===== src/rtl/key_sequencer.sv =====
// Three-button pattern index sequencer with debounce, wrap and auto-advance.
// Define KEY_SEQ_REPEAT_EN to enable hold-to-repeat on Next/Pre.
module key_sequencer #(
  parameter int DEB_CYCLES    = 20000,
  parameter int AUTO_PERIOD   = 50000000,
  parameter int MAX_IDX       = 15,
  parameter int REPEAT_DELAY  = 25000000,
  parameter int REPEAT_PERIOD = 5000000
) (
  input  logic       sysclk,
  input  logic       reset,
  input  logic       Bt_Next,
  input  logic       Bt_Pre,
  input  logic       Bt_Auto,
  output logic [3:0] Enable_SW,
  output logic       Auto_Active
);

  localparam int DW = $clog2(DEB_CYCLES + 1);
  localparam int TW = $clog2(AUTO_PERIOD + 1);
  localparam logic [3:0] MAX = 4'(MAX_IDX);

  typedef enum logic {MANUAL, AUTO} state_t;

  state_t        state, state_nxt;
  logic [2:0]    raw, sync1, sync2;
  logic [2:0]    deb, deb_d, press;
  logic [DW-1:0] deb_cnt [3];
  logic [TW-1:0] tick_cnt;
  logic          nxt_p, pre_p, auto_p;
  logic          rep_up, rep_dn;
  logic          n_req, p_req;
  logic          up, dn, manual, tick_due, tick;

  assign raw = {Bt_Auto, Bt_Pre, Bt_Next};

  // bit 0 Next, bit 1 Pre, bit 2 Auto
  always_ff @(posedge sysclk) begin
    if (reset) begin
      sync1 <= '0;
      sync2 <= '0;
      deb   <= '0;
      deb_d <= '0;
      press <= '0;
      for (int i = 0; i < 3; i++)
        deb_cnt[i] <= '0;
    end else begin
      sync1 <= raw;
      sync2 <= sync1;
      deb_d <= deb;
      press <= deb & ~deb_d;
      for (int i = 0; i < 3; i++) begin
        if (sync2[i] == deb[i]) begin
          deb_cnt[i] <= '0;
        end else if (deb_cnt[i] == DW'(DEB_CYCLES)) begin
          deb[i]     <= sync2[i];
          deb_cnt[i] <= '0;
        end else begin
          deb_cnt[i] <= deb_cnt[i] + 1'b1;
        end
      end
    end
  end

  assign nxt_p  = press[0];
  assign pre_p  = press[1];
  assign auto_p = press[2];

`ifdef KEY_SEQ_REPEAT_EN
  localparam int RMAX = (REPEAT_DELAY > REPEAT_PERIOD) ?
                        REPEAT_DELAY : REPEAT_PERIOD;
  localparam int RW = $clog2(RMAX + 1);

  logic [RW-1:0] rep_cnt;
  logic          rep_first;
  logic          held;
  logic          rep_fire;

  // exactly one of Next/Pre held; counter arms on its press
  assign held     = deb[0] ^ deb[1];
  assign rep_fire = held && (rep_cnt == (rep_first ?
                    RW'(REPEAT_DELAY) : RW'(REPEAT_PERIOD)));

  always_ff @(posedge sysclk) begin
    if (reset || !held) begin
      rep_cnt   <= '0;
      rep_first <= 1'b1;
    end else if (nxt_p || pre_p) begin
      rep_cnt   <= RW'(1);
      rep_first <= 1'b1;
    end else if (rep_fire) begin
      rep_cnt   <= RW'(1);
      rep_first <= 1'b0;
    end else if (rep_cnt != '0) begin
      rep_cnt <= rep_cnt + 1'b1;
    end
  end

  assign rep_up = rep_fire & deb[0];
  assign rep_dn = rep_fire & deb[1];
`else
  // repeat timing parameters carry no logic in this build
  if (REPEAT_DELAY < 1 || REPEAT_PERIOD < 1) begin : g_no_repeat
  end

  assign rep_up = 1'b0;
  assign rep_dn = 1'b0;
`endif

  assign n_req    = nxt_p | rep_up;
  assign p_req    = pre_p | rep_dn;
  assign up       = n_req & ~p_req;
  assign dn       = p_req & ~n_req;
  assign manual   = up | dn;
  assign tick_due = (state == AUTO) &&
                    (tick_cnt == TW'(AUTO_PERIOD - 1));
  assign tick     = tick_due & ~manual;

  always_ff @(posedge sysclk) begin
    if (reset)
      state <= MANUAL;
    else
      state <= state_nxt;
  end

  always_comb begin
    state_nxt = state;
    unique case (1'b1)
      auto_p && state == MANUAL: state_nxt = AUTO;
      auto_p && state == AUTO:   state_nxt = MANUAL;
      default:                   state_nxt = state;
    endcase
  end

  always_comb begin
    Auto_Active = (state == AUTO);
  end

  always_ff @(posedge sysclk) begin
    if (reset) begin
      Enable_SW <= '0;
      tick_cnt  <= '0;
    end else begin
      if (up || tick)
        Enable_SW <= (Enable_SW >= MAX) ? 4'd0 : Enable_SW + 4'd1;
      else if (dn)
        Enable_SW <= (Enable_SW == 4'd0) ? MAX : Enable_SW - 4'd1;
      // a manual step or a state change restarts the period
      if (state != AUTO || auto_p || manual || tick_due)
        tick_cnt <= '0;
      else
        tick_cnt <= tick_cnt + 1'b1;
    end
  end

endmodule


===== config.mk =====
export PLATFORM = ihp-sg13g2
export DESIGN_NAME = key_sequencer
export DESIGN_NICKNAME = d
export VERILOG_FILES = /design/src/rtl/key_sequencer.sv
export SDC_FILE = /design/constraint.sdc
export NUM_CORES = 1
export LEC_CHECK = 0
export BUFFER_PORTS_ARGS = -buffer_cell sg13g2_buf_2
export CORE_MARGIN = 35
export CORE_UTILIZATION = 45
export DETAILED_ROUTE_END_ITERATION = 12
export GPL_ROUTABILITY_DRIVEN = 0
export SLEW_MARGIN = 30
export SYNTH_ARGS = -nofsm -noshare
export SYNTH_HDL_FRONTEND = slang
export SYNTH_SLANG_ARGS = --single-unit

===== constraint.sdc =====
create_clock -name sysclk -period 1.6 [get_ports sysclk]
set_input_delay 0.08 -clock sysclk [delete_from_list [all_inputs] [get_ports sysclk]]
set_output_delay 0.08 -clock sysclk [all_outputs]
set_load 0.005 [all_outputs]

==> results of run 1 <==
-- worst min path at each step --
stage,depth (start not counted),startpoint,endpoint
final,1,deb_d[0]$_SDFF_PP0_,press[0]$_SDFF_PP0_
after detailed placement,1,deb_d[0]$_SDFF_PP0_,press[0]$_SDFF_PP0_
after floorplan,1,Bt_Next,sync1[0]$_SDFF_PP0_
after global routing,1,deb_d[0]$_SDFF_PP0_,press[0]$_SDFF_PP0_
after CTS,1,deb_d[0]$_SDFF_PP0_,press[0]$_SDFF_PP0_
after global placement,1,deb_d[0]$_SDFF_PP0_,press[0]$_SDFF_PP0_
-- cells by family (layout without fill, tap and decap cells) --
logic type	after synthesis	after routing	synth area share [%]
flip-flops	91	91	55.54
other	1	91	0.09042
AO/OA/AOI/OAI	11	11	1.424
AND/OR/NAND/NOR	227	227	25.41
buffers and inverters	37	68	4.476
multiplexers	1	1	0.2260
XOR/XNOR	71	71	12.84
-- through the flow --
stage	area [um^2]	total power [W]	hold WS, ps	util (%)	setup slack [ps]
finish	9110	0.004482	222.8	53.12	224.0
global route	9110	0.004612	219.6	53.12	48.08
CTS	9110	0.004522	222.5	53.12	213.5
detailed placement	8609	0.003184	219.3	50.20	218.5
global placement	8609	0.003182	218.7	50.20	274.4
floorplan	8680	0.003173	170.1	-	385.3
-- metal layers --
layer,global-route usage [%],up-vias
Metal3,5.387,29
Metal2,8.539,1237
Metal1,-,1674
Metal5,0,-
Metal4,0,0
-- cell type report --
| class | instances | area, um^2 | share of cell area (%) |
|---|---|---|---|
| Inverter | 15 | 81.65 | 0.8962 |
| Clock inverter | 5 | 27.22 | 0.2987 |
| Sequential cell | 91 | 4458 | 48.93 |
| Tie cell | 91 | 660.4 | 7.250 |
| Multi-Input combinational cell | 310 | 3202 | 35.15 |
| Timing Repair Buffer | 31 | 288.5 | 3.167 |
| Clock buffer | 17 | 391.9 | 4.302 |
-- where the power goes --
group	switching [W]	internal, W
clock network	0.000558	0.000763
registers	0.00000669	0.00309
logic	0.0000419	0.0000229
-- placed cells by master, fill, tap and decap left out, drive strengths merged, types with 2 or more instances in the layout --
| master | instances |
|---|---|
| or2 | 2 |
| and4 | 6 |
| inv | 20 |
| nor3 | 8 |
| xor2 | 33 |
| or3 | 5 |
| a221oi | 2 |
| nand4 | 21 |
| and3 | 5 |
| nand3 | 29 |
| nand2 | 23 |
| nor2b | 19 |
| tiehi | 91 |
| xnor2 | 38 |
| or4 | 2 |
| nor2 | 82 |
| a21oi | 6 |
| nor4 | 12 |
| dlygate4sd3 | 5 |
| buf | 43 |
| dfrbpq | 91 |
| o21ai | 2 |
| nand2b | 5 |
| and2 | 8 |
-- state kept, by name (all words and copies together), names as in the netlist, 3 cells and up --
register	cells
sync1	3
Enable_SW	4
deb_d	3
deb	3
tick_cnt	26
sync2	3
press	3
deb_cnt	45
==> reports/qor.yml, run 1 <==
worst_setup_path:
  worstPathArrival_ps: 1590
  worstSetupPathType: "flop to flop"
  start_kind: "flop"
  reg2reg_slack_ps: 220
  crit_chain: "nand4_1 -> nor4_1 -> nand3_1 -> nand3_1 -> buf_1 -> nor2_1"
  r2r_start: "tick_cnt[0]$_SDFF_PP0_"
  cpPeakStageDelay_ps: 230
  reg2reg_depth: 6
  cp_slowest_cell: "nor4_1"
  path_depth: 6
  worst-path-max-fanout: 8
  crit_start: "tick_cnt[0]$_SDFF_PP0_"
  crit_path_end: "tick_cnt[17]$_SDFF_PP0_"
  cp_data_required_time_ps: 1810
  end_kind: "flop"
  critPathBufInv: 1
  cpMostUsedCell: "nand3_1"
  crit_family: "simple AND/OR/NAND/NOR gates"
  rr_endpoint: "tick_cnt[17]$_SDFF_PP0_"
routing:
  vias: 2940
  dr.pass1.iters: 4
  metal3_wirelength_mm: 4.129
  routed.top_layer: "Metal4"
  wl_per_cell_um: 17.68
  drc: 0
  wl_metal4_um: 118
  drt_iter0_markers: 56
  routedLengthmetal2_mm: 5.655
  vias_per_cell: 5.250
  drtAntennaViolNets: 0
  wirelength_mm: 9.902
yosys:
  syn_area_um2: 8027
  synth_top_cell_by_area: "dfrbpq_1"
  syn_area_per_cell_um2: 18.28
  yosysMostFrequentCell: "dfrbpq_1"
  synth.cells.most_frequent: "dfrbpq_1 (91), nor2_1 (79), xnor2_1 (38), xor2_1 (33), nand3_1 (29)"
  ys_seq_area_share_pct: 55.54
  synth_cell_types: 32
  yosysWarnings: 1
  ys_seq_elements: 91
  netlist_instances: 439
  yosys-top-cells-area: "dfrbpq_1 (56%), nor2_1 (7.1%), xnor2_1 (6.9%)"
  synthFlopType: "dfrbpq_1"
  yosys.area.top_type_share_pct: 55.54
timing:
  fin_crit_ps: 1376
  clock_skew_ps: 5.285
  final-hold-violation-count: 0
  slew_viol_final: 0
  fmax_mhz: 726.7
  rsz0062_at_grt: "no"
  setup_violations: 0
  worstMarginPinSlew_ps: 334.7
  period_share_pct: 86.00
  final.setup.tns_ps: 0
  drv_fanout: 1
  slew-limit-headroom_pct: 86.65
pwr:
  power_density_nw_per_um2: 492.0
  ir_drop_mv: 16.63
  leakagePower_nw: 538.4
placed_design:
  placed_cells: 533
  dp_hpwl_mm: 7.420
  port_buffers: 9
floorplanning:
  fp-row-count: 34
  start_util_pct: 46.80
  tapcell.inserted: 0
  die_x_um: 203.6
  io_pins: 10
  core-area_um2: 17150
  die_height_um: 203.6
  die_area_um2: 41430
clock_tree:
  cts_tree: "built"
  tritoncts.num_buffers: 17
  ctsHoldBuffers: 5
  clk_pin_slew_ps: 40
  cts_max_path_buffers: 2
  post_cts.repair.setup_buffers: 0
  clkSinkCount: 91
  cts.htree.levels: 4
  cts_root_buffer: "buf_4"
  clkLatencyLatePin_ps: 330
  cts_resized: 0
cells_and_area:
  nNetsFinal: 562
  drive_gt1_share_pct: 5.893
  n_antenna_cell: 0
  fillers: 949
  final_cells: 560
  area_growth_syn_to_layout_pct: 13.49
min_path:
  worstHoldPathType: "flop to flop"
global_routing:
  grt_max_degree: 17
  grt-ovfl-total: 0
  grt_pass1_wl_mm: 17.05
  grt.total_usage_pct: 3.402
  grt_pass1_vias: 3057
  antenna_found_initial: 0
run_status:
  outcome: "finished with violations"
  violations: "max-fanout violations"
run:
  cap_violations: 0
Power figures use the tool's default switching activity.
==> inputs of run 2 (changes only) <==
CORE_MARGIN = 25   (was 35)
==> run 2 against run 1 <==
The run still ends with max-fanout violations unresolved. Register-to-register slack improved by 50 ps. First-iteration DRC count grew 73%. Sequential cell count stayed put. Worst setup slack better by 48 ps. Final area is 0.26% higher. Non-clock buffer count increased by 2. Global-route usage increased by 0.89 points. Total power fell by 0.24%. Critical path depth up 1. Largest power group unchanged. Routed wire length fell by 1.1%.
==> reports/qor.yml, run 2 (same netlist as run 1, synthesis figures left out) <==
clock_tree:
  tritoncts.num_buffers: 17  # unchanged
  clkLatencyLatePin_ps: 330  # about the same
  cts_tree: "built"  # unchanged
  clk_pin_slew_ps: 30  # was 40 ps
  cts_max_path_buffers: 2  # unchanged
  clkSinkCount: 91  # unchanged
  cts.htree.levels: 4  # unchanged
  cts_root_buffer: "buf_4"  # unchanged
run:
  cap_violations: 0  # unchanged
routing:
  drtAntennaViolNets: 0  # unchanged
  wl_per_cell_um: 17.43  # was 17.68 um
  drt_iter0_markers: 97  # was 56
  vias: 2945  # was 2940
  vias_per_cell: 5.240  # was 5.250
  drc: 0  # unchanged
  dr.pass1.iters: 4  # unchanged
  wirelength_mm: 9.794  # was 9.902 mm
cells_and_area:
  area_growth_syn_to_layout_pct: 13.79  # was 13.49%
  stdcell_area_um2: 9134  # was 9110 um^2
  final_cell_mix: "dfrbpq_1 (91), tiehi (91), nor2_1 (79), xnor2_1 (38), xor2_1 (33)"  # unchanged
  largest_reg_flops: 45  # unchanged
  regArea_um2: 4458  # unchanged
  n_antenna_cell: 0  # unchanged
  multi_input_area_um2: 3202  # unchanged
  regMostFlops: "deb_cnt"  # unchanged
  fillers: 936  # was 949
  drive_gt1_share_pct: 6.228  # was 5.893%
  top_regs: "deb_cnt x45, tick_cnt x26, Enable_SW x4"  # unchanged
  nNetsFinal: 564  # was 562
floorplanning:
  io_pins: 10  # unchanged
  die_area_um2: 33690  # was 41430 um^2
  die_height_um: 183.6  # was 203.6 um
  die_x_um: 183.6  # was 203.6 um
  core-area_um2: 17090  # was 17150 um^2
  start_util_pct: 46.97  # was 46.80%
  tapcell.inserted: 0  # unchanged
  fp-row-count: 34  # unchanged
placed_design:
  port_buffers: 9  # unchanged
  dpl-instance-area_um2: 8611  # was 8609 um^2
  dp_hpwl_mm: 7.211  # was 7.420 mm
timing:
  drv_fanout: 1  # unchanged
  rsz0062_at_grt: "no"  # unchanged
  worstMarginPinSlew_ps: 313.8  # was 334.7 ps
  fin_crit_ps: 1328  # was 1376 ps
  slew_viol_final: 0  # unchanged
  setup_violations: 0  # unchanged
  period_share_pct: 82.98  # was 86.00%
  final-hold-violation-count: 0  # unchanged
  fmax_mhz: 753.2  # was 726.7 MHz
  slew-limit-headroom_pct: 87.49  # was 86.65%
  clock_skew_ps: 5.105  # was 5.285 ps
  final.setup.tns_ps: 0  # unchanged
worst_setup_path:
  cp_slowest_cell: "dfrbpq_1"  # was nor4_1
  r2r_start: "tick_cnt[0]$_SDFF_PP0_"  # unchanged
  crit_family: "simple AND/OR/NAND/NOR gates"  # unchanged
  worstSetupPathType: "flop to flop"  # unchanged
  start_kind: "flop"  # unchanged
  crit_start: "tick_cnt[0]$_SDFF_PP0_"  # unchanged
  end_kind: "flop"  # unchanged
  crit_chain: "nand4_1 -> buf_4 -> nor4_2 -> buf_1 -> nand4_1 -> xor2_1 -> nor2_1"  # was nand4_1 -> nor4_1 -> nand3_1 -> nand3_1 -> buf_1 -> nor2_1
  cpMostUsedCell: "nand4_1"  # was nand3_1
  cp_data_required_time_ps: 1810  # about the same
  worstPathArrival_ps: 1540  # was 1590 ps
  cpPeakStageDelay_ps: 230  # about the same
  critPathBufInv: 2  # was 1
  worst-path-max-fanout: 8  # unchanged
pwr:
  leakagePower_nw: 534.9  # was 538.4 nW
  ir_drop_mv: 5.240  # was 16.63 mV
  power_density_nw_per_um2: 489.5  # was 492.0 nW/um^2
min_path:
  holdCritStartpoint: "deb_d[2]$_SDFF_PP0_"  # was deb_d[0]$_SDFF_PP0_
  worstHoldPathType: "flop to flop"  # unchanged
global_routing:
  grt_pass1_wl_mm: 17.07  # was 17.05 mm
  grt_max_degree: 17  # unchanged
  grt_pass1_vias: 3073  # was 3057
  grt.total_usage_pct: 4.293  # was 3.402%
  grt-ovfl-total: 0  # unchanged
  antenna_found_initial: 0  # unchanged
run_status:
  violations: "max-fanout violations"  # unchanged
  outcome: "finished with violations"  # unchanged
## run 2: cell types whose count changed in the layout (fill, tap and decap cells not counted)
cell   delta
buf_4     +1
buf_2     +1
## run 2: area by class of cell
type,instances,share of cell area [%]
inverter,15,0.8939
sequential,91,48.81
timing repair buffer,33,3.417
multi-input combinational,310,35.06
clock inverter,5,0.2980
tie,91,7.231
clock buffer,17,4.291
## run 2: per-layer routing
layer / part of all wire (%) / routed length [um] / global-route usage [%] / vias up
Metal1: - / - / - / 1678
Metal3: 43 / 4188 / 6.652 / 20
Metal4: 0.88 / 86 / 0 / 0
Metal5: 0 / 0 / 0 / -
Metal2: 56 / 5519 / 11.00 / 1247
## run 2: stage by stage
step / setup slack (ps) / hold slack (ps) / std cells / power [W] / util (%)
after floorplan: 385.3 / 170.1 / 529 / 0.003173 / -
after global placement: 230.1 / 217.8 / 533 / 0.003183 / 50.39
after detailed placement: 154.6 / 218.4 / 533 / 0.003184 / 50.39
after CTS: 152.4 / 229.8 / 560 / 0.004511 / 53.32
after global routing: 122.2 / 244.0 / 562 / 0.004617 / 53.45
final: 272.3 / 227.3 / 562 / 0.004471 / 53.45
## run 2: final timing paths
path,cells past startpoint,slack (ps),to
setup reg to reg,7,270,tick_cnt[20]$_SDFF_PP0_
hold reg to reg,1,230,press[2]$_SDFF_PP0_
setup / recovery,7,270,tick_cnt[20]$_SDFF_PP0_
hold / removal,1,230,press[2]$_SDFF_PP0_
## run 2: repair_timing
item,4_1_cts,5_1_grt
endpoints found under the setup margin,0,6
setup buffers,0,2
resized for setup,0,0
hold endpoints to repair,4,0
hold buffers,5,0
## run 2: where the power goes
part           internal, W   total, W  switching [W]
sequential         0.00309    0.00310     0.00000638
clock             0.000762    0.00131       0.000548
combinational    0.0000231  0.0000646      0.0000415
total              0.00387    0.00447       0.000596
